===== src/rtl/fc_argmax_classifier.sv =====
// rtl/fc_argmax_classifier.sv - serial argmax over class scores with top-1/top-2 margin
module fc_argmax_classifier #(
    parameter int DATA_W      = 16,
    parameter int NUM_CLASSES = 10,
    parameter int IDX_W       = 4
) (
    input  logic              clk,
    input  logic              RST,
    input  logic              in_valid,
    output logic              in_ready,
    input  logic [DATA_W-1:0] in_data,
    input  logic              in_last,
    output logic              out_valid,
    input  logic              out_ready,
    output logic [IDX_W-1:0]  class_idx,
    output logic [DATA_W-1:0] max_score,
    output logic [DATA_W-1:0] margin,
    output logic              frame_err,
    output logic              busy
);

    typedef enum logic {ACCUM, DONE} state_t;

    localparam logic signed [DATA_W-1:0] MOST_NEG = {1'b1, {(DATA_W-1){1'b0}}};
    localparam logic [DATA_W-1:0]        SAT_MAX  = {1'b0, {(DATA_W-1){1'b1}}};
    localparam logic [IDX_W-1:0]         LAST_CNT = IDX_W'(NUM_CLASSES - 1);

    state_t                    state;
    logic [IDX_W-1:0]          cnt;
    logic [IDX_W-1:0]          best_idx;
    logic signed [DATA_W-1:0]  best;
    logic signed [DATA_W-1:0]  second;

    logic                      accept;
    logic                      at_last_cnt;
    logic                      frame_end;
    logic signed [DATA_W-1:0]  din;
    logic signed [DATA_W-1:0]  nxt_best;
    logic signed [DATA_W-1:0]  nxt_second;
    logic [IDX_W-1:0]          nxt_idx;
    logic signed [DATA_W:0]    diff;
    logic [DATA_W-1:0]         nxt_margin;

    assign in_ready    = (state == ACCUM) && !RST;
    assign accept      = in_valid && in_ready;
    assign din         = $signed(in_data);
    assign at_last_cnt = (cnt == LAST_CNT);
    assign frame_end   = in_last || at_last_cnt;
    assign busy        = !RST && ((state == DONE) || (cnt != '0));

    // Running top-2 including the current beat, so the frame-end beat lands in the result.
    always_comb begin
        nxt_best   = best;
        nxt_second = second;
        nxt_idx    = best_idx;
        if (cnt == '0) begin
            nxt_best   = din;
            nxt_second = MOST_NEG;
            nxt_idx    = '0;
        end else if (din > best) begin
            nxt_second = best;
            nxt_best   = din;
            nxt_idx    = cnt;
        end else if (din > second) begin
            nxt_second = din;
        end
        // best >= second always, so diff is non-negative; saturate anything above SAT_MAX.
        diff       = {nxt_best[DATA_W-1], nxt_best} - {nxt_second[DATA_W-1], nxt_second};
        nxt_margin = (diff[DATA_W] || diff[DATA_W-1]) ? SAT_MAX : diff[DATA_W-1:0];
    end

    always_ff @(posedge clk) begin
        if (RST) begin
            state     <= ACCUM;
            cnt       <= '0;
            best      <= '0;
            second    <= '0;
            best_idx  <= '0;
            out_valid <= 1'b0;
            class_idx <= '0;
            max_score <= '0;
            margin    <= '0;
            frame_err <= 1'b0;
        end else begin
            case (state)
                ACCUM: begin
                    if (accept) begin
                        best     <= nxt_best;
                        second   <= nxt_second;
                        best_idx <= nxt_idx;
                        if (frame_end) begin
                            cnt       <= '0;
                            state     <= DONE;
                            out_valid <= 1'b1;
                            class_idx <= nxt_idx;
                            max_score <= nxt_best;
                            margin    <= nxt_margin;
                            frame_err <= (in_last != at_last_cnt);
                        end else begin
                            cnt <= cnt + 1'b1;
                        end
                    end
                end
                DONE: begin
                    if (out_ready) begin
                        out_valid <= 1'b0;
                        state     <= ACCUM;
                    end
                end
                default: state <= ACCUM;
            endcase
        end
    end

endmodule


===== config.mk =====
export PLATFORM = asap7
export DESIGN_NAME = fc_argmax_classifier
export DESIGN_NICKNAME = d
export VERILOG_FILES = /design/src/rtl/fc_argmax_classifier.sv
export SDC_FILE = /design/constraint.sdc
export NUM_CORES = 1
export LEC_CHECK = 0
export BUFFER_PORTS_ARGS = -buffer_cell BUFx2_ASAP7_75t_R
export CORE_ASPECT_RATIO = 1.75
export CORE_MARGIN = 0.5
export CORE_UTILIZATION = 45
export CORNER = BC
export CTS_CLUSTER_SIZE = 16
export DETAILED_ROUTE_END_ITERATION = 8
export PLACE_DENSITY = 0.76
export SETUP_SLACK_MARGIN = 5.0
export SLEW_MARGIN = 20
export SYNTH_ARGS = -nofsm -noshare
export SYNTH_HDL_FRONTEND = slang
export SYNTH_SLANG_ARGS = --single-unit

===== constraint.sdc =====
# times in ps, capacitances in fF
create_clock -name clk -period 1490 [get_ports clk]
set_input_delay 298 -clock clk [delete_from_list [all_inputs] [get_ports clk]]
set_output_delay 298 -clock clk [all_outputs]
set_load 5 [all_outputs]

==> qor.txt <==
Share of layout cells above drive strength 1: 32.4%
Nets: 800
Final Cell Area: 99.3 sq um
Power density cells: 2610 mW/mm^2
Period utilisation layout: 55.8%
Slowest cell on crit path: AND3x1
Clk buf depth: 2
Crit path kind: input port to flop
Synth Net Count: 794
Area post-placement: 96.5 sq um
Pre-CTS WS: 611 ps
Port bufs: 59
Final core utilization: 48.4%
Worst EP required: 1538 ps
Slew margin rel.: 31.4%
TritonCTS Sinks: 78
Hold Crit Depth: 1
CP Data Arrival Time: 880 ps
Ys async rst share: 0%
Status: finished, final reports clean
Total CTS buffers: 9
Min Clock Period, post-route: 832 ps
Clock Pin Slew Worst Setup and Hold Paths: 20 ps
CP cell instances: BUFx2 > XOR2x2 > OA211x2 > NAND3x1 > AO31x2 > AO21x2 > NAND2x1 > AO21x1 > MAJx2 > AO21x2 > AO21x2 > AO21x1 > AO32x1 > FAx1 > AND3x1 > AND2x2 > AOI221x1 > OA211x2
Seq/Total Area, Yosys: 24.3%
Crit path max fanout: 41
Initial Util: 45.6%
Total number of vias: 7,012
Hold bufs inserted after CTS: 0
Fin. max-slew vios: 0
RSZ-0062 raised after global routing: no
Global-route usage over all layers: 10.9%
DRT Wirelength: 2.11 mm
P&R area growth vs syn: 6.13%
Setup Fix Bufs, Post-CTS: 0
Detailed-route wire length per cell: 2.29 um
Syn. warnings: 1
Largest net degree at the start of global routing: 58
CP max stage delay: 62 ps
Die height: 20.1 um
Die footprint: 239 sq um
TNS Setup: 0 ps
Site row count: 70
VDD IR max: 1.14 mV
Die Width: 11.9 um
FF-to-FF path depth: 17
CTS tree: built
CP Launch Type: input port
Initial DRC count: 265
Clock skew: 4.20 ps
HPWL after DPL: 1.58 mm
IO Pins: 61
Post_cts resized: 0
Hold Crit Class: flop to flop
DRT Pass-1 Iters: 4
First-pass GRT wire length: 3.26 mm
GR Overflow Total: 0
Final setup fails: 0
Vias per cell: 7.61
Most numerous cell on the critical path: AO21x2
Antenna cells: 0
H-tree depth: 3
Hold Fails Final Rpt: 0
CTS root buf: BUFx4
Worst skew pair latency: 50 ps
LEAKAGE: 59.7 nW
FF+latch count, synth: 78
Post-route DRC: 0
Most frequent cells in the layout: 89 x INVx1, 78 x DFFHQNx1, 63 x OR3x1
Synthesized area per cell: 0.121 sq um
Top_reg_cell synth: DFFHQNx1
Core area: 205 sq um
Gate Count Post-Synth: 771
FMAX: 1200 MHz
Syn Std Cell Area: 93.5 sq um
Final worst setup slack: 658 ps
Gpl congestion: 0.558
Worst-Margin Slew: 220 ps
CP Capture Type: flop
Synth unique cells: 47
Vias in the first global route: 6,390
Routed Antenna Nets: 0
MaxCap Viol Count: 0
Most common cell after layout, fill and taps aside: INVx1
-- state kept, by name, summed over array words and instances (netlist names) --
signal / flops
margin: 15
second: 16
out_valid: 1
frame_err: 1
class_idx: 4
best_idx: 4
best: 16
cnt: 4
state: 1
max_score: 16
-- synthesized netlist by cell type, types with 14 or more instances --
cell | count | area share, %
AND2x2 | 34 | 3.2
AND3x1 | 23 | 2.2
AO21x1 | 53 | 5.0
AO221x1 | 22 | 3.4
AOI211x1 | 15 | 2.8
BUFx2 | 44 | 3.4
BUFx3 | 14 | 1.3
DFFHQNx1 | 78 | 24
INVx1 | 89 | 4.2
MAJx2 | 14 | 2.0
NAND2x1 | 38 | 3.6
OA211x2 | 14 | 1.7
OA21x2 | 48 | 5.2
OAI21x1 | 49 | 6.1
OR3x1 | 63 | 5.9
XNOR2x2 | 18 | 3.1
-- final cells by class --
type                    instances  area, sq um
clock buffers                  13         2.30
clock inverters                 3        0.496
fillers                      1064          106
inverters                      90         3.95
multi-input cells             533         60.8
flip-flops and latches         78         22.7
well taps                     140         4.08
tie cells                       1       0.0437
repair buffers                 64         4.86
-- critical path, delay by kind of cell --
kind            cells  cell delay [ps]
compound gates     10              292
simple gates        4              170
fa+ha+maj           2               60
xor+xnor            1               23
buf+inv             1               21
-- logic make-up (layout without fill, tap and decap cells) --
logic type      count (synthesis)  after routing  share of synthesized area [%]
compound gates                267            267                           35.0
xor+xnor                       38             38                           6.64
fa+ha+maj                      16             16                           2.40
buf+inv                       159            170                           10.6
flops                          78             78                           24.3
other cells                     1              1                         0.0468
simple gates                  212            212                           21.0
-- final timing paths --
kind               startpoint  slack [ps]   endpoint
setup / recovery  in_data[11]         658  margin[9]
hold / removal      frame_err          40  frame_err
setup reg to reg     best[10]         866  margin[9]
hold reg to reg     frame_err          40  frame_err
-- routing by layer --
metal	share of wire, %	vias up	GRT usage (%)	wire [um]
M5	4.1	0	3.84	87
M2	32	3806	22.1	681
M6	0	0	0	0
M1	-	2722	-	-
M7	0	-	0	0
M4	7.8	76	1.77	165
M3	56	408	24.4	1180
-- stage by stage --
step,instances,hold slack [ps],power [mW]
floorplan,771,39.1,0.177
global placement,904,40.5,0.183
detailed placement,906,40.1,0.184
CTS,922,40.7,0.258
global route,922,42.5,0.264
finish,922,40.4,0.259
-- power breakdown --
group	switching [mW]	total, mW	internal, mW
Combinational	0.0503	0.0907	0.0403
Clock	0.0331	0.0766	0.0435
Sequential	0.00620	0.0914	0.0852
Total	0.0896	0.259	0.169
Note: power is estimated with default switching activity, not from simulation.
